===== src/rtl/asynchronous_fifo_pkg.sv =====
// Types and helpers shared by the read and write ports of the dual-clock FIFO:
// Gray/binary conversion, pointer-width helpers and the FWFT prefetch state.
package asynchronous_fifo_pkg;

    localparam int MAX_POINTER_WIDTH = 32;

    typedef logic [MAX_POINTER_WIDTH-1:0] pointer_word_t;

    typedef enum logic [1:0] {
        PF_EMPTY = 2'd0,
        PF_ONE   = 2'd1,
        PF_TWO   = 2'd2
    } prefetch_state_e;

    function automatic int address_width(input int depth);
        return $clog2(depth);
    endfunction

    // One extra bit distinguishes full from empty when the addresses match.
    function automatic int pointer_width(input int depth);
        return $clog2(depth) + 1;
    endfunction

    function automatic pointer_word_t binary_to_gray(input pointer_word_t bin);
        return bin ^ (bin >> 1);
    endfunction

    function automatic pointer_word_t gray_to_binary(input pointer_word_t gray);
        pointer_word_t bin;
        bin[MAX_POINTER_WIDTH-1] = gray[MAX_POINTER_WIDTH-1];
        for (int i = MAX_POINTER_WIDTH - 2; i >= 0; i--) begin
            bin[i] = bin[i+1] ^ gray[i];
        end
        return bin;
    endfunction

endpackage


===== src/rtl/asynchronous_fifo_read_port_if.sv =====
// Consumer-facing bundle of the FIFO read port: data handshake plus status flags.
interface asynchronous_fifo_read_port_if #(
    parameter int DATA_WIDTH    = 16,
    parameter int POINTER_WIDTH = 13
);

    logic                     read_ready;
    logic [DATA_WIDTH-1:0]    read_data;
    logic                     read_data_valid;
    logic                     empty;
    logic [POINTER_WIDTH-1:0] read_level;
    logic                     almost_empty;
    logic                     underflow;

    modport master (
        input  read_ready,
        output read_data, read_data_valid, empty, read_level, almost_empty, underflow
    );

    modport slave (
        output read_ready,
        input  read_data, read_data_valid, empty, read_level, almost_empty, underflow
    );

endinterface


===== src/rtl/asynchronous_fifo_read_port_sync.sv =====
// Multi-flop synchroniser for a Gray-coded pointer crossing into this clock domain.
module gray_pointer_synchronizer #(
    parameter int WIDTH  = 13,
    parameter int STAGES = 2
) (
    input  logic             clock,
    input  logic             reset_n,
    input  logic [WIDTH-1:0] gray_in,
    output logic [WIDTH-1:0] gray_sync
);

    (* ASYNC_REG = "TRUE" *) logic [STAGES-1:0][WIDTH-1:0] sync_chain;

    // NOTE: flops always take non-blocking assignments so every stage samples
    // the previous stage's old value and the chain really is STAGES deep.
    always_ff @(posedge clock or negedge reset_n) begin
        if (!reset_n) begin
            sync_chain <= '0;
        end else begin
            sync_chain <= {sync_chain[STAGES-2:0], gray_in};
        end
    end

    assign gray_sync = sync_chain[STAGES-1];

endmodule


===== src/rtl/asynchronous_fifo_read_port.sv =====
// Read-domain half of the dual-clock FIFO: pointer sync, RAM read control and
// FWFT or request/response delivery. ASYNC_FIFO_READ_LEVEL_EN builds read_level/almost_empty.
module asynchronous_fifo_read_port
    import asynchronous_fifo_pkg::*;
#(
    parameter int DATA_WIDTH              = 16,
    parameter int DATA_DEPTH              = 4096,
    parameter int FIRST_WORD_FALL_THROUGH = 1,
    parameter int SYNC_STAGES             = 2,
    parameter int ALMOST_EMPTY_THRESHOLD  = 4
) (
    input  logic                                       clock,
    input  logic                                       reset_n,
    input  logic [pointer_width(DATA_DEPTH)-1:0]       write_pointer_gray,
    input  logic [DATA_WIDTH-1:0]                      memory_read_data,
    output logic                                       memory_read_enable,
    output logic [address_width(DATA_DEPTH)-1:0]       memory_read_address,
    output logic [pointer_width(DATA_DEPTH)-1:0]       read_pointer_gray,
    asynchronous_fifo_read_port_if.master              read_port
);

    localparam int AW = address_width(DATA_DEPTH);
    localparam int PW = pointer_width(DATA_DEPTH);

    logic [PW-1:0] write_pointer_sync_gray;
    logic [PW-1:0] write_pointer_sync;
    logic [PW-1:0] read_pointer;
    logic [PW-1:0] read_pointer_next;
    pointer_word_t write_pointer_wide;
    pointer_word_t read_gray_wide;
    logic          unused_upper_bits;
    logic          memory_empty;
    logic          read_issue;
    logic          read_in_flight;

`ifdef ASYNC_FIFO_READ_LEVEL_EN
    logic [1:0]    pipeline_words;
`endif

    gray_pointer_synchronizer #(
        .WIDTH  (PW),
        .STAGES (SYNC_STAGES)
    ) u_write_pointer_sync (
        .clock     (clock),
        .reset_n   (reset_n),
        .gray_in   (write_pointer_gray),
        .gray_sync (write_pointer_sync_gray)
    );

    assign write_pointer_wide  = gray_to_binary(pointer_word_t'(write_pointer_sync_gray));
    assign write_pointer_sync  = write_pointer_wide[PW-1:0];
    assign read_pointer_next   = read_pointer + PW'(read_issue);
    assign read_gray_wide      = binary_to_gray(pointer_word_t'(read_pointer_next));
    assign unused_upper_bits   = ^{write_pointer_wide[MAX_POINTER_WIDTH-1:PW],
                                   read_gray_wide[MAX_POINTER_WIDTH-1:PW]};

    assign memory_empty        = (write_pointer_sync == read_pointer);
    assign memory_read_enable  = read_issue;
    assign memory_read_address = read_pointer[AW-1:0];

    always_ff @(posedge clock or negedge reset_n) begin
        if (!reset_n) begin
            read_pointer      <= '0;
            read_pointer_gray <= '0;
            read_in_flight    <= 1'b0;
        end else begin
            read_pointer      <= read_pointer_next;
            read_pointer_gray <= read_gray_wide[PW-1:0];
            read_in_flight    <= read_issue;
        end
    end

    if (FIRST_WORD_FALL_THROUGH != 0) begin : g_fwft
        prefetch_state_e       state;
        logic [DATA_WIDTH-1:0] output_word;
        logic [DATA_WIDTH-1:0] skid_word;
        logic                  output_valid;
        logic [1:0]            held_words;
        logic                  pop;

        assign held_words = (state == PF_TWO) ? 2'd2 : ((state == PF_ONE) ? 2'd1 : 2'd0);
        assign pop        = read_port.read_ready && output_valid;
        // A word leaving this cycle frees its slot, which keeps one word per clock flowing.
        assign read_issue = !memory_empty &&
                            ((held_words + 2'(read_in_flight) - 2'(pop)) < 2'd2);

`ifdef ASYNC_FIFO_READ_LEVEL_EN
        assign pipeline_words = held_words + 2'(read_in_flight) - 2'(pop) + 2'(read_issue);
`endif

        // NOTE: the buffered words are reset along with the state so a reset in
        // mid-stream can never present a stale word once valid rises again.
        always_ff @(posedge clock or negedge reset_n) begin
            if (!reset_n) begin
                state        <= PF_EMPTY;
                output_valid <= 1'b0;
                output_word  <= '0;
                skid_word    <= '0;
            end else begin
                case (state)
                    PF_EMPTY: begin
                        if (read_in_flight) begin
                            output_word  <= memory_read_data;
                            output_valid <= 1'b1;
                            state        <= PF_ONE;
                        end
                    end
                    PF_ONE: begin
                        if (pop) begin
                            if (read_in_flight) begin
                                output_word <= memory_read_data;
                            end else begin
                                output_valid <= 1'b0;
                                state        <= PF_EMPTY;
                            end
                        end else if (read_in_flight) begin
                            skid_word <= memory_read_data;
                            state     <= PF_TWO;
                        end
                    end
                    PF_TWO: begin
                        if (pop) begin
                            output_word <= skid_word;
                            if (read_in_flight) begin
                                skid_word <= memory_read_data;
                            end else begin
                                state <= PF_ONE;
                            end
                        end
                    end
                    default: begin
                        output_valid <= 1'b0;
                        state        <= PF_EMPTY;
                    end
                endcase
            end
        end

        assign read_port.read_data       = output_word;
        assign read_port.read_data_valid = output_valid;
        assign read_port.empty           = !output_valid;
        assign read_port.underflow       = 1'b0;
    end else begin : g_standard
        logic [DATA_WIDTH-1:0] output_word;
        logic                  output_valid;
        logic                  underflow_pulse;

        assign read_issue = read_port.read_ready && !memory_empty;

`ifdef ASYNC_FIFO_READ_LEVEL_EN
        assign pipeline_words = 2'd0;
`endif

        always_ff @(posedge clock or negedge reset_n) begin
            if (!reset_n) begin
                output_word     <= '0;
                output_valid    <= 1'b0;
                underflow_pulse <= 1'b0;
            end else begin
                output_valid    <= read_in_flight;
                underflow_pulse <= read_port.read_ready && memory_empty;
                if (read_in_flight) begin
                    output_word <= memory_read_data;
                end
            end
        end

        assign read_port.read_data       = output_word;
        assign read_port.read_data_valid = output_valid;
        assign read_port.empty           = memory_empty;
        assign read_port.underflow       = underflow_pulse;
    end

`ifdef ASYNC_FIFO_READ_LEVEL_EN
    logic [PW-1:0] level_next;
    logic [PW-1:0] level_q;
    logic          almost_empty_q;

    // Level after this edge: words still in RAM plus words in the prefetch path.
    assign level_next = write_pointer_sync - read_pointer_next + PW'(pipeline_words);

    always_ff @(posedge clock or negedge reset_n) begin
        if (!reset_n) begin
            level_q        <= '0;
            almost_empty_q <= 1'b1;
        end else begin
            level_q        <= level_next;
            almost_empty_q <= (level_next <= PW'(ALMOST_EMPTY_THRESHOLD));
        end
    end

    assign read_port.read_level   = level_q;
    assign read_port.almost_empty = almost_empty_q;
`else
    localparam int unused_threshold = ALMOST_EMPTY_THRESHOLD;

    assign read_port.read_level   = '0;
    assign read_port.almost_empty = read_port.empty;
`endif

endmodule


===== src/flat_wrapper.sv =====
// flat-port wrapper written by rule: the top's interface ports become plain ports
module asynchronous_fifo_read_port_flat import asynchronous_fifo_pkg::*;
#(
    parameter int DATA_WIDTH              = 16,
    parameter int DATA_DEPTH              = 4096,
    parameter int FIRST_WORD_FALL_THROUGH = 1,
    parameter int SYNC_STAGES             = 2,
    parameter int ALMOST_EMPTY_THRESHOLD  = 4
)
  (clock, reset_n, write_pointer_gray, memory_read_data, memory_read_enable, memory_read_address, read_pointer_gray, read_port_read_ready, read_port_read_data, read_port_read_data_valid, read_port_empty, read_port_read_level, read_port_almost_empty, read_port_underflow);
  asynchronous_fifo_read_port_if #(.DATA_WIDTH(DATA_WIDTH), .POINTER_WIDTH((4))) read_port_i ();
  input  logic clock;
  input  logic reset_n;
  input  logic [pointer_width(DATA_DEPTH)-1:0] write_pointer_gray;
  input  logic [DATA_WIDTH-1:0] memory_read_data;
  output logic memory_read_enable;
  output logic [address_width(DATA_DEPTH)-1:0] memory_read_address;
  output logic [pointer_width(DATA_DEPTH)-1:0] read_pointer_gray;
  input wire logic [$bits(read_port_i.read_ready)-1:0] read_port_read_ready;
  output wire logic [$bits(read_port_i.read_data)-1:0] read_port_read_data;
  output wire logic [$bits(read_port_i.read_data_valid)-1:0] read_port_read_data_valid;
  output wire logic [$bits(read_port_i.empty)-1:0] read_port_empty;
  output wire logic [$bits(read_port_i.read_level)-1:0] read_port_read_level;
  output wire logic [$bits(read_port_i.almost_empty)-1:0] read_port_almost_empty;
  output wire logic [$bits(read_port_i.underflow)-1:0] read_port_underflow;
  assign read_port_i.read_ready = read_port_read_ready;
  assign read_port_read_data = read_port_i.read_data;
  assign read_port_read_data_valid = read_port_i.read_data_valid;
  assign read_port_empty = read_port_i.empty;
  assign read_port_read_level = read_port_i.read_level;
  assign read_port_almost_empty = read_port_i.almost_empty;
  assign read_port_underflow = read_port_i.underflow;
  asynchronous_fifo_read_port #(.DATA_WIDTH(DATA_WIDTH), .DATA_DEPTH(DATA_DEPTH), .FIRST_WORD_FALL_THROUGH(FIRST_WORD_FALL_THROUGH), .SYNC_STAGES(SYNC_STAGES), .ALMOST_EMPTY_THRESHOLD(ALMOST_EMPTY_THRESHOLD)) u_core (.clock(clock), .reset_n(reset_n), .write_pointer_gray(write_pointer_gray), .memory_read_data(memory_read_data), .memory_read_enable(memory_read_enable), .memory_read_address(memory_read_address), .read_pointer_gray(read_pointer_gray), .read_port(read_port_i));
endmodule

===== config.mk =====
export PLATFORM = asap7
export DESIGN_NAME = asynchronous_fifo_read_port_flat
export DESIGN_NICKNAME = d
export VERILOG_FILES = /design/src/rtl/asynchronous_fifo_pkg.sv /design/src/rtl/asynchronous_fifo_read_port_if.sv /design/src/rtl/asynchronous_fifo_read_port_sync.sv /design/src/rtl/asynchronous_fifo_read_port.sv /design/src/flat_wrapper.sv
export SDC_FILE = /design/constraint.sdc
export NUM_CORES = 1
export LEC_CHECK = 0
export BUFFER_PORTS_ARGS = -buffer_cell BUFx2_ASAP7_75t_R
export CORE_UTILIZATION = 55
export CORNER = BC
export CTS_CLUSTER_DIAMETER = 15
export CTS_CLUSTER_SIZE = 30
export DETAILED_ROUTE_END_ITERATION = 8
export PLACE_DENSITY_LB_ADDON = 0.08
export SKIP_LAST_GASP = 1
export SYNTH_ARGS = -nofsm -noshare
export SYNTH_HDL_FRONTEND = slang
export SYNTH_HIERARCHICAL = 1
export SYNTH_MINIMUM_KEEP_SIZE = 0
export SYNTH_SLANG_ARGS = --single-unit

===== constraint.sdc =====
# times in ps, capacitances in fF
create_clock -name clock -period 400 [get_ports clock]
set_input_delay 40 -clock clock [delete_from_list [all_inputs] [get_ports clock]]
set_output_delay 40 -clock clock [all_outputs]
set_load 5 [all_outputs]

==> results.txt, run 1 <==
----------------------------------------------------
[Run status]
  Result of the run ... finished, final reports clean

[Timing]
  Final clock period utilization by the worst path ... 0.973
  Worst Tran Pin Value ... around 220 ps
  Slack of the critical path ... ~11 ps
  Final-report max-slew violation count ... 0
  Max transition margin ... 0.327
  Skew final ... 3.09 ps
  RSZ-0062 raised after global routing ... false
  Maximum operating frequency ... about 2600 MHz
  Time the worst path needs with I/O delays and setup ... roughly 390 ps
  Count of endpoints failing setup in the final report ... 0
  Final Hold Vio Count ... 0
  Setup total negative slack ... 0 ps

[Routing]
  ANT nets after route ... 0
  M3 WL post-DR ... around 580 um
  Number of vias per cell after detailed routing ... ~6
  DR WL/cell ... 1.58 um
  DRT Pass-1 Iters ... 3
  Routed via count ... 4,317
  Post-route DRC ... 0
  M4 wire length ... a little under 100 um
  Routed wire length ... roughly 1.1 mm
  Post-route M2 wirelength ... 388 um
  First-iteration detailed-routing DRC count ... 119

[Pwr]
  Comb pwr share ... 0.525
  Internal power consumption ... 1.03 mW
  Static power due to leakage ... a little over 40 nW
  Switching power total ... between 700 and 800 uW
  Peak ir drop on the vdd network ... between 0.007 and 0.008 V
  Sw Ratio ... 0.408
  Sequential share of power ... 0.341
  Total power per unit cell area ... around 22,000 nW/um^2
  Clock network fraction of design power ... 0.134

[Yosys]
  Syn. warnings ... 34
  Average cell area after synthesis ... approximately 0.15 um^2
  Number of storage elements in the synthesis netlist ... 87
  Area share of xor/xnor cells in the synthesized design ... 0.105
  Share of synthesized cell area in full adder, half adder and majority cells ... 0
  Most area-hungry cell type in the Yosys netlist ... DFFASRHQNx1_ASAP7_75t_R
  Top cells by area in the synthesized netlist ... DFFASRHQNx1_ASAP7_75t_R 49%, XNOR2x2_ASAP7_75t_R 6.2%, NOR2x1_ASAP7_75t_R 5.7%, AO21x1_ASAP7_75t_R 4.8%, OA21x2_ASAP7_75t_R 4.1%
  Dominant combinational cell family by area after synthesis ... simple AND/OR/NAND/NOR gates
  Distinct cell type count of the synthesized netlist ... 33
  Top flip-flop cell by instance count after synthesis ... DFFASRHQNx1_ASAP7_75t_R
  Dominant cell by count in the synthesized netlist ... DFFASRHQNx1_ASAP7_75t_R
  Area share of the leading cell type in the synthesized netlist ... 0.491
  Synth cell count leaders ... 87 x DFFASRHQNx1_ASAP7_75t_R, 49 x INVx1_ASAP7_75t_R, 44 x NOR2x1_ASAP7_75t_R
  Sequential element share of the synthesized area ... 0.491
  Netlist Area Pre-Place ... around 67 um^2
  Post-Synthesis Cells ... ~450
  Simple logic cell fraction of the synthesized area ... 0.150
  Ys async rst share ... 1.00
  Fraction of the mapped netlist area in compound gates ... 0.147

[Critical path]
  Type of the setup path with the least slack ... register to output port
  Critical Path RT ... between 300 and 400 ps
  Startpoint types ... register
  CP max FO ... 7
  Critical path data arrival time ... ~350 ps
  Critical Path End Type ... output port

[Placed design]
  Gp weighted congestion ... 0.552
  HPWL Detailed ... between 800 and 900 um
  Port-buffer cells ... 76
  DP Worst Slack ... 34.1 ps

[Clock tree]
  Root Buffer ... BUFx4_ASAP7_75t_R
  Maximum count of clock buffers along a single path ... 2
  Clock buffers created by TritonCTS ... 9
  Clock sink count ... between 80 and 90
  Reg clk slew, reported paths ... 18 ps
  Clock tree from TritonCTS ... built
  Clock insertion delay at the later pin of the skew report ... approximately 48 ps
  # resized after CTS ... 0
  Clock H-tree levels ... 3

[Cells and area]
  Inserted Diodes ... 0
  Area growth syn-to-layout ... 19.8%
  Share of final-layout standard cells stronger than drive strength 1 ... 0.388
  Storage cell area ... around 33 um^2
  Combined area of the multi-input logic cells ... about 27 um^2
  Fill count ... ~600
  Nets ... roughly 650

[Floorplanning]
  Die width ... 13.1 um
  Number of placement rows ... 40
  Die Outline Area ... between 150 and 200 um^2
  IO Count ... 82
  Initial core utilization ... 0.565
  Die height ... 13.1 um
  Core area ... about 120 um^2

[Global route]
  Maximum number of pins on one net before global-route repair ... 62
  Overflow after GRT ... 0
  All-layer global routing usage ... 0.0834
  Vias in the first global route ... about 4.0k
  Wire length of the first global-routing pass ... 1.83 mm

[Worst hold path]
  Class of the tightest hold or removal check ... primary input to register

[Job]
  Max-capacitance violation count ... 0

----------------------------------------------------
cells in the final DEF (no fill, tap or decap), types with 5 or more instances in the layout:
cell type and instances:
AND2x2_ASAP7_75t_R 9, AND3x1_ASAP7_75t_R 10, AO21x1_ASAP7_75t_R 37, AO32x1_ASAP7_75t_R 5, BUFx2_ASAP7_75t_R 102, BUFx3_ASAP7_75t_R 6
BUFx4_ASAP7_75t_R 9, DFFASRHQNx1_ASAP7_75t_R 87, INVx1_ASAP7_75t_R 49, INVx3_ASAP7_75t_R 27, NAND2x1_ASAP7_75t_R 22, NOR2x1_ASAP7_75t_R 44
OA211x2_ASAP7_75t_R 17, OA21x2_ASAP7_75t_R 27, OR3x1_ASAP7_75t_R 7, OR4x1_ASAP7_75t_R 5, TIEHIx1_ASAP7_75t_R 87, TIELOx1_ASAP7_75t_R 5
XNOR2x1_ASAP7_75t_R 10, XNOR2x2_ASAP7_75t_R 26, XOR2x2_ASAP7_75t_R 7
path summary, 6_finish.rpt:
path / startpoint / end / slack [ps] / cells after the start
setup / recovery: u_core/u_write_pointer_sync/gray_sync[12]$_DFF_PN0_ / memory_read_enable / 11 / 12
hold / removal: write_pointer_gray[2] / u_core/u_write_pointer_sync/sync_chain[2]$_DFF_PN0_ / 2 / 2
setup reg to reg: u_core/u_write_pointer_sync/gray_sync[12]$_DFF_PN0_ / u_core/read_pointer_gray[10]$_DFF_PN0_ / 56 / 13
hold reg to reg: u_core/u_write_pointer_sync/sync_chain[8]$_DFF_PN0_ / u_core/u_write_pointer_sync/gray_sync[8]$_DFF_PN0_ / 33 / 1
max in group asynchronous: reset_n / u_core/u_write_pointer_sync/gray_sync[9]$_DFF_PN0_ / 278 / 2
min in group asynchronous: reset_n / u_core/g_fwft.skid_word[7]$_DFFE_PN0P_ / 23 / 1
flip-flops by register name (all words and copies together), names as in the netlist:
name                                    count
u_core/g_fwft.skid_word                    16
u_core/read_pointer                        13
u_core/read_pointer_gray                   12
u_core/u_write_pointer_sync/sync_chain     13
u_core/read_in_flight                       1
u_core/g_fwft.state                         2
u_core/read_port.read_data_valid            1
u_core/u_write_pointer_sync/gray_sync      13
u_core/read_port.read_data                 16
repair_timing:
action	4_1_cts	5_1_grt
pin swaps	2	2
endpoints found under the hold margin	13	9
setup endpoints to repair	1	1
hold buffers	16	9
setup buffers	2	2
metal layers:
layer / part of all wire / global-route usage / vias to the layer above
M1: - / - / 1643
M7: 0 / 0 / -
M6: 0 / 0 / 0
M4: 0.088 / 0.0338 / 65
M2: 0.35 / 0.177 / 2371
M3: 0.51 / 0.168 / 238
M5: 0.049 / 0.0315 / 0
power groups by stage:
stage / registers [mW] / logic (mW) / clock network, mW
final: 0.593 / 0.913 / 0.233
after global routing: 0.601 / 0.953 / 0.245
after CTS: 0.594 / 0.912 / 0.235
after detailed placement: 0.602 / 0.900 / 0
after global placement: 0.601 / 0.892 / 0
after floorplan: 0.568 / 0.799 / 0
per-stage QoR:
| stage | hold WS [ps] | cell area (um^2) | utilization | std cells | power, mW |
|---|---|---|---|---|---|
| global placement | 34.4 | 76.3 | 0.641 | 662 | 1.49 |
| CTS | 0.229 | 79.7 | 0.670 | 696 | 1.74 |
| floorplan | 23.1 | 71.1 | - | 542 | 1.37 |
| detailed placement | 34.6 | 76.3 | 0.641 | 662 | 1.50 |
| global route | 0.0766 | 80.6 | 0.677 | 707 | 1.80 |
| finish | 2.48 | 80.6 | 0.677 | 707 | 1.74 |
cell families (layout without fill, tap and decap cells):
group                     Yosys count  count (layout)
other                               3              92
DFF                                87              87
and+or+nand+nor                   110             110
buffers and inverters             115             200
xor gates and xnor gates           43              43
AOI/OAI and AO/OA                  95              95
area by class of cell:
| type | instances | area share |
|---|---|---|
| clock inverter | 1 | 0.000905 |
| multi-input combinational | 248 | 0.336 |
| tap | 80 | 0.0290 |
| tie | 92 | 0.0500 |
| inverter | 76 | 0.0509 |
| timing repair buffer | 108 | 0.0997 |
| sequential | 87 | 0.409 |
| clock buffer | 15 | 0.0246 |
worst max-delay path, stage by stage, from the launching register on:
cell                     delay [ps]
DFFASRHQNx1_ASAP7_75t_R          47
INVx3_ASAP7_75t_R                10
XNOR2x1_ASAP7_75t_R              20
XNOR2x1_ASAP7_75t_R              25
XNOR2x2_ASAP7_75t_R              35
BUFx3_ASAP7_75t_R                18
XNOR2x2_ASAP7_75t_R              21
XNOR2x2_ASAP7_75t_R              27
OR3x1_ASAP7_75t_R                22
AO211x2_ASAP7_75t_R              23
NAND2x2_ASAP7_75t_R              13
INVx2_ASAP7_75t_R                13
BUFx2_ASAP7_75t_R                23
(Power assumes the default switching activity.)
==> run 2, diff against run 1 <==
--- a/config.mk
+++ b/config.mk
@@ -6,7 +6,7 @@
 export NUM_CORES = 1
 export LEC_CHECK = 0
 export BUFFER_PORTS_ARGS = -buffer_cell BUFx2_ASAP7_75t_R
-export CORE_UTILIZATION = 55
+export CORE_UTILIZATION = 40
 export CORNER = BC
 export CTS_CLUSTER_DIAMETER = 15
 export CTS_CLUSTER_SIZE = 30
==> run 2 against run 1 <==
Clock power shrank 6%; via count is 0.46% higher; worst hold slack improved by 1.9 ps; non-clock buffer count rose by 3; critical endpoint unchanged; largest cell class unchanged.
==> results.txt, run 2 (synthesized netlist as in run 1, its figures left out) <==
----------------------------------------------------
[Routing]
  Routed wire length ... around 1.2 mm
  Number of vias per cell after detailed routing ... about 6
  Post-route DRC ... 0
  Routed via count ... 4,337
  First-iteration detailed-routing DRC count ... just under 100
  ANT nets after route ... 0
  DR WL/cell ... 1.63 um
  DRT Pass-1 Iters ... 4

[Clock tree]
  Clock sink count ... 87
  Root Buffer ... BUFx4_ASAP7_75t_R
  Maximum count of clock buffers along a single path ... 2
  Clock tree from TritonCTS ... built
  Clock insertion delay at the later pin of the skew report ... ~49 ps
  Clock H-tree levels ... 3
  Reg clk slew, reported paths ... 21 ps
  Clock buffers created by TritonCTS ... 9

[Critical path]
  Critical path data arrival time ... roughly 350 ps
  CP max stage cell ... DFFASRHQNx1_ASAP7_75t_R
  Type of the setup path with the least slack ... register to output port
  Count of buffer and inverter cells on the critical path ... 3
  Delay of the slowest cell on the worst path ... about 47 ps
  Startpoint types ... register
  Top delay family on crit path ... XOR/XNOR gates
  Critical Path RT ... 360 ps
  Critical Path End Type ... output port
  CP max FO ... 6
  Cells along the critical path ... INVx3 > XNOR2x1 > XNOR2x1 > XNOR2x2 > OA211x2 > OR4x1 > OR5x1 > AO211x2 > NAND2x2 > INVx3 > BUFx3
  Register-to-Register Path Depth ... 12
  Logic depth of the worst setup path including buffers ... 11

[Cells and area]
  Inserted Diodes ... 0
  Finished Core Util ... 0.497
  Leading cell type in the layout, fill and taps excluded ... BUFx2_ASAP7_75t_R
  Area growth syn-to-layout ... 21.2%
  Top library cells by usage in the layout, fill and taps aside ... 102 x BUFx2_ASAP7_75t_R, 87 x DFFASRHQNx1_ASAP7_75t_R, 87 x TIEHIx1_ASAP7_75t_R
  Final instance area ... 81.5 um^2
  Nets ... roughly 660
  Share of final-layout standard cells stronger than drive strength 1 ... 0.389

[Worst hold path]
  Hold depth ... 2
  Class of the tightest hold or removal check ... primary input to register

[Floorplanning]
  Number of placement rows ... 47
  Die Outline Area ... ~220 um^2
  Die width ... approximately 15 um
  Die height ... roughly 15 um
  IO Count ... ~80
  Core area ... about 160 um^2
  Initial core utilization ... 0.410

[Timing]
  Count of endpoints failing setup in the final report ... 0
  Final-report max-slew violation count ... 0
  Maximum operating frequency ... between 2000 and 3000 MHz
  RSZ-0062 raised after global routing ... false
  Final Hold Vio Count ... 0
  Time the worst path needs with I/O delays and setup ... around 390 ps
  Final clock period utilization by the worst path ... 0.966
  Max transition margin ... 0.333
  Skew final ... 3.41 ps
  Setup total negative slack ... 0 ps
  Worst Tran Pin Value ... roughly 210 ps

[Job]
  Max-capacitance violation count ... 0

[Pwr]
  Static power due to leakage ... approximately 41 nW
  Peak ir drop on the vdd network ... 0.00448 V
  Total power per unit cell area ... approximately 21,000 nW/um^2

[Placed design]
  Port-buffer cells ... 76
  Gp weighted congestion ... 0.534
  HPWL Detailed ... 856 um
  Cell area reported after detailed placement ... between 70 and 80 um^2

[Global route]
  Overflow after GRT ... 0
  Wire length of the first global-routing pass ... 1.95 mm
  Vias in the first global route ... roughly 4.3k
  All-layer global routing usage ... 0.0662
  Maximum number of pins on one net before global-route repair ... a little over 50

[Run status]
  Result of the run ... finished, final reports clean

----------------------------------------------------
## run 2: timing repair
item,4_1_cts,5_1_grt
cloned,0,2
endpoints found under the hold margin,13,0
hold buffers,26,0
gates resized for setup,0,2
setup buffers,2,4
pin swaps,3,4
endpoints found under the setup margin,1,1
## run 2: final timing paths
path	start	to	slack [ps]
worst min register to register	u_core/u_write_pointer_sync/sync_chain[1]$_DFF_PN0_	u_core/u_write_pointer_sync/gray_sync[1]$_DFF_PN0_	33
worst max register to register	u_core/u_write_pointer_sync/gray_sync[12]$_DFF_PN0_	u_core/read_pointer_gray[10]$_DFF_PN0_	49
worst max-delay path	u_core/u_write_pointer_sync/gray_sync[12]$_DFF_PN0_	memory_read_enable	14
worst min-delay path	memory_read_data[13]	u_core/g_fwft.skid_word[13]$_DFFE_PN0P_	4
max in group asynchronous	reset_n	u_core/read_pointer_gray[7]$_DFF_PN0_	301
min in group asynchronous	reset_n	u_core/g_fwft.skid_word[6]$_DFFE_PN0P_	22
## run 2: layout make-up
class,count,area (um^2)
clock buffers,13,1.57
clock inverters,3,0.292
fillers,867,82.3
inverters,76,4.11
multi-input cells,250,27.4
flip-flops and latches,87,33.0
well taps,94,2.74
tie cells,92,4.02
repair buffers,111,8.35
## run 2: per-stage QoR
step	cells	worst slack [ps]	power [mW]	hold slack (ps)
detailed placement	676	33.5	1.50	34.8
global route	726	1.83	1.80	0.918
global placement	676	37.6	1.50	34.5
finish	726	13.6	1.73	4.34
floorplan	542	57.0	1.37	23.1
CTS	720	0.885	1.73	2.39
## run 2: per-layer routing
metal	up-vias	part of all wire	wire length, um	global-route usage
M7	-	0	0	0
M4	68	0.066	78	0.0231
M5	0	0.047	56	0.0296
M2	2400	0.36	431	0.129
M6	0	0	0	0
M1	1657	-	-	-
M3	212	0.52	617	0.141
## run 2: where the power goes
group          internal [mW]  leakage, nW  switching, mW
sequential             0.482         10.4          0.108
clock                  0.102         1.49          0.118
combinational          0.428         28.8          0.494
total                   1.01         40.7          0.720
==> run 3, diff against run 2 <==
--- a/config.mk
+++ b/config.mk
@@ -8,7 +8,6 @@
 export BUFFER_PORTS_ARGS = -buffer_cell BUFx2_ASAP7_75t_R
 export CORE_UTILIZATION = 40
 export CORNER = BC
-export CTS_CLUSTER_DIAMETER = 15
 export CTS_CLUSTER_SIZE = 30
 export DETAILED_ROUTE_END_ITERATION = 8
 export PLACE_DENSITY_LB_ADDON = 0.08
==> constraint.sdc (replaced) <==
# times in ps, capacitances in fF
create_clock -name clock -period 400 [get_ports clock]
set_input_delay 120 -clock clock [delete_from_list [all_inputs] [get_ports clock]]
set_output_delay 120 -clock clock [all_outputs]
set_load 5 [all_outputs]
==> run 3 against run 2 <==
The run now ends with setup timing unresolved; sequential share of layout area is 1.0 points higher; die area stayed put; sequential power hardly changed; worst setup slack worse by 56 ps; clock-buffer cell count is 1 lower; maximum frequency is 13% lower; wire length is 1.9% lower; cell count is 3.6% lower; register-to-register slack better by 13 ps; critical path depth stayed put; first-iteration DRC count is 27% lower; largest power group unchanged.
==> results.txt, run 3 (synthesized netlist as in run 1, its figures left out) <==
----------------------------------------------------
[Worst hold path]
  Class of the tightest hold or removal check ... register to register
  Beginning of the worst hold path ... u_core/u_write_pointer_sync/sync_chain[6]$_DFF_PN0_
  Hold depth ... 1
  Worst Hold End ... u_core/u_write_pointer_sync/gray_sync[6]$_DFF_PN0_

[Pwr]
  Overall power consumption ... 1.73 mW
  Peak ir drop on the vdd network ... around 0.0044 V
  Static power due to leakage ... about 40 nW
  Total power per unit cell area ... 21,700 nW/um^2

[Critical path]
  Most frequent cell on the critical path ... XNOR2x1_ASAP7_75t_R
  Cells along the critical path ... INVx3 > XNOR2x1 > XNOR2x1 > XNOR2x2 > OA211x2 > OR4x1 > OR5x1 > AO211x2 > NAND2x2 > INVx4 > BUFx6f
  Critical Path End Type ... output port
  Type of the setup path with the least slack ... register to output port
  CP max stage cell ... DFFASRHQNx1_ASAP7_75t_R
  Worst reg2reg startpoint ... u_core/u_write_pointer_sync/gray_sync[12]$_DFF_PN0_
  CP max FO ... 7
  Startpoint types ... register
  Critical register-to-register path endpoint ... u_core/read_pointer_gray[10]$_DFF_PN0_
  Register-to-Register Path Depth ... 12
  Critical path data arrival time ... roughly 320 ps
  Critical Path RT ... ~280 ps
  Delay of the slowest cell on the worst path ... about 47 ps
  Setup slack, reg-to-reg ... 62 ps

[Floorplanning]
  Core area ... 164 um^2
  Die Outline Area ... roughly 220 um^2
  Number of placement rows ... 47
  Die width ... 15.0 um
  Initial core utilization ... 0.410
  IO Count ... slightly above 80
  Die height ... approximately 15 um

[Routing]
  Routed via count ... 4,181
  Routed wire length ... ~1.2 mm
  Number of vias per cell after detailed routing ... ~6.0
  DR WL/cell ... 1.66 um
  ANT nets after route ... 0
  DRT Pass-1 Iters ... 3
  First-iteration detailed-routing DRC count ... 72
  Post-route DRC ... 0

[Timing]
  Skew final ... 3.25 ps
  Setup total negative slack ... -42.6 ps
  RSZ-0062 raised after global routing ... true
  Final clock period utilization by the worst path ... 1.11
  Count of endpoints failing setup in the final report ... 1
  Time the worst path needs with I/O delays and setup ... around 440 ps
  Maximum operating frequency ... 2260 MHz
  Final Hold Vio Count ... 0
  Max transition margin ... 0.340
  Slack of the critical path ... -42.6 ps
  Final-report max-slew violation count ... 0
  Worst Tran Pin Value ... between 200 and 250 ps

[Placed design]
  Placed instance count ... around 700
  DP Worst Slack ... between 2 and 3 ps
  HPWL Detailed ... 864 um
  Gp weighted congestion ... 0.516
  Port-buffer cells ... 76

[Global route]
  All-layer global routing usage ... 0.0656
  Vias in the first global route ... just under 4k
  Wire length of the first global-routing pass ... around 1.9 mm
  Maximum number of pins on one net before global-route repair ... 53
  Overflow after GRT ... 0

[Clock tree]
  Clock tree from TritonCTS ... built
  Clock insertion delay at the later pin of the skew report ... about 48 ps
  Number of buffers inserted for hold repair after clock tree synthesis ... 0
  Clock H-tree levels ... 3
  Reg clk slew, reported paths ... just under 20 ps
  Root Buffer ... BUFx4_ASAP7_75t_R
  Clock buffers created by TritonCTS ... 9
  Clock sink count ... 87
  Maximum count of clock buffers along a single path ... 2

[Run status]
  Violated checks ... setup timing
  Result of the run ... finished, violations left

[Cells and area]
  Finished Core Util ... 0.485
  Fill count ... between 800 and 900
  Inserted Diodes ... 0
  Share of final-layout standard cells stronger than drive strength 1 ... 0.366
  Storage cell area ... around 33 um^2
  Top library cells by usage in the layout, fill and taps aside ... 87 x DFFASRHQNx1_ASAP7_75t_R, 87 x TIEHIx1_ASAP7_75t_R, 75 x BUFx2_ASAP7_75t_R
  Combined area of the multi-input logic cells ... around 27 um^2
  Layout Cells excl Fill ... 700
  Nets ... 635
  Area growth syn-to-layout ... 18.2%

[Job]
  Max-capacitance violation count ... 0

----------------------------------------------------
[run 3: changes by cell type in the layout (fill, tap and decap cells not counted)]
cell,change
XNOR2x1_ASAP7_75t_R,-1
BUFx12_ASAP7_75t_R,+1
INVx5_ASAP7_75t_R,-2
BUFx2_ASAP7_75t_R,-27
XOR2x1_ASAP7_75t_R,-1
INVx4_ASAP7_75t_R,+1
BUFx6f_ASAP7_75t_R,+1
BUFx8_ASAP7_75t_R,-1
BUFx3_ASAP7_75t_R,+3
[run 3: area by class of cell]
cell class | count | area share
sequential | 87 | 0.415
multi-input combinational | 248 | 0.340
timing repair buffer | 89 | 0.0864
inverter | 76 | 0.0519
tie | 92 | 0.0506
tap | 94 | 0.0345
clock buffer | 12 | 0.0196
clock inverter | 2 | 0.00202
[run 3: worst max path at each step]
| stage | startpoint | endpoint | slack [ps] | cells after the start |
|---|---|---|---|---|
| final | u_core/u_write_pointer_sync/gray_sync[12]$_DFF_PN0_ | memory_read_enable | -43 | 11 |
| after detailed placement | u_core/u_write_pointer_sync/gray_sync[12]$_DFF_PN0_ | memory_read_enable | 3 | 11 |
| after global placement | u_core/u_write_pointer_sync/gray_sync[12]$_DFF_PN0_ | memory_read_enable | 4 | 11 |
| after floorplan | u_core/u_write_pointer_sync/gray_sync[12]$_DFF_PN0_ | memory_read_enable | -5 | 12 |
| after CTS | u_core/u_write_pointer_sync/gray_sync[9]$_DFF_PN0_ | memory_read_enable | -43 | 11 |
| after global routing | u_core/u_write_pointer_sync/gray_sync[12]$_DFF_PN0_ | memory_read_enable | -52 | 11 |
[run 3: through the flow]
step                hold WS (ps)  instance area, um^2
global route                33.4                 79.5
floorplan                   34.3                 71.2
global placement            34.4                 77.3
CTS                         32.8                 79.5
detailed placement          34.6                 77.3
finish                      32.1                 79.5
[run 3: critical path, delay by kind of cell, from the launching register on]
kind | cells | cell delay (ps)
xor+xnor | 3 | 74
buf+inv | 3 | 29
compound gates | 2 | 51
simple gates | 3 | 70
flops | 1 | 47
[run 3: repair_timing]
item | CTS | global route
resized for setup | 3 | 0
setup endpoints to repair | 1 | 1
pin swaps | 11 | 0
setup buffers | 4 | 0
[run 3: routing by layer]
layer,routed length [um],global-route usage,vias up
M7,0,0,-
M2,433,0.137,2317
M4,89,0.0241,65
M5,63,0.0325,0
M3,575,0.130,196
M6,0,0,0
M1,-,-,1603
[run 3: report_power, final]
part / leakage (nW) / total (mW) / switching [mW] / internal (mW)
registers: 10.4 / 0.590 / 0.108 / 0.482
clock network: 1.41 / 0.212 / 0.111 / 0.102
logic: 27.8 / 0.924 / 0.493 / 0.431
total: 39.6 / 1.73 / 0.712 / 1.01
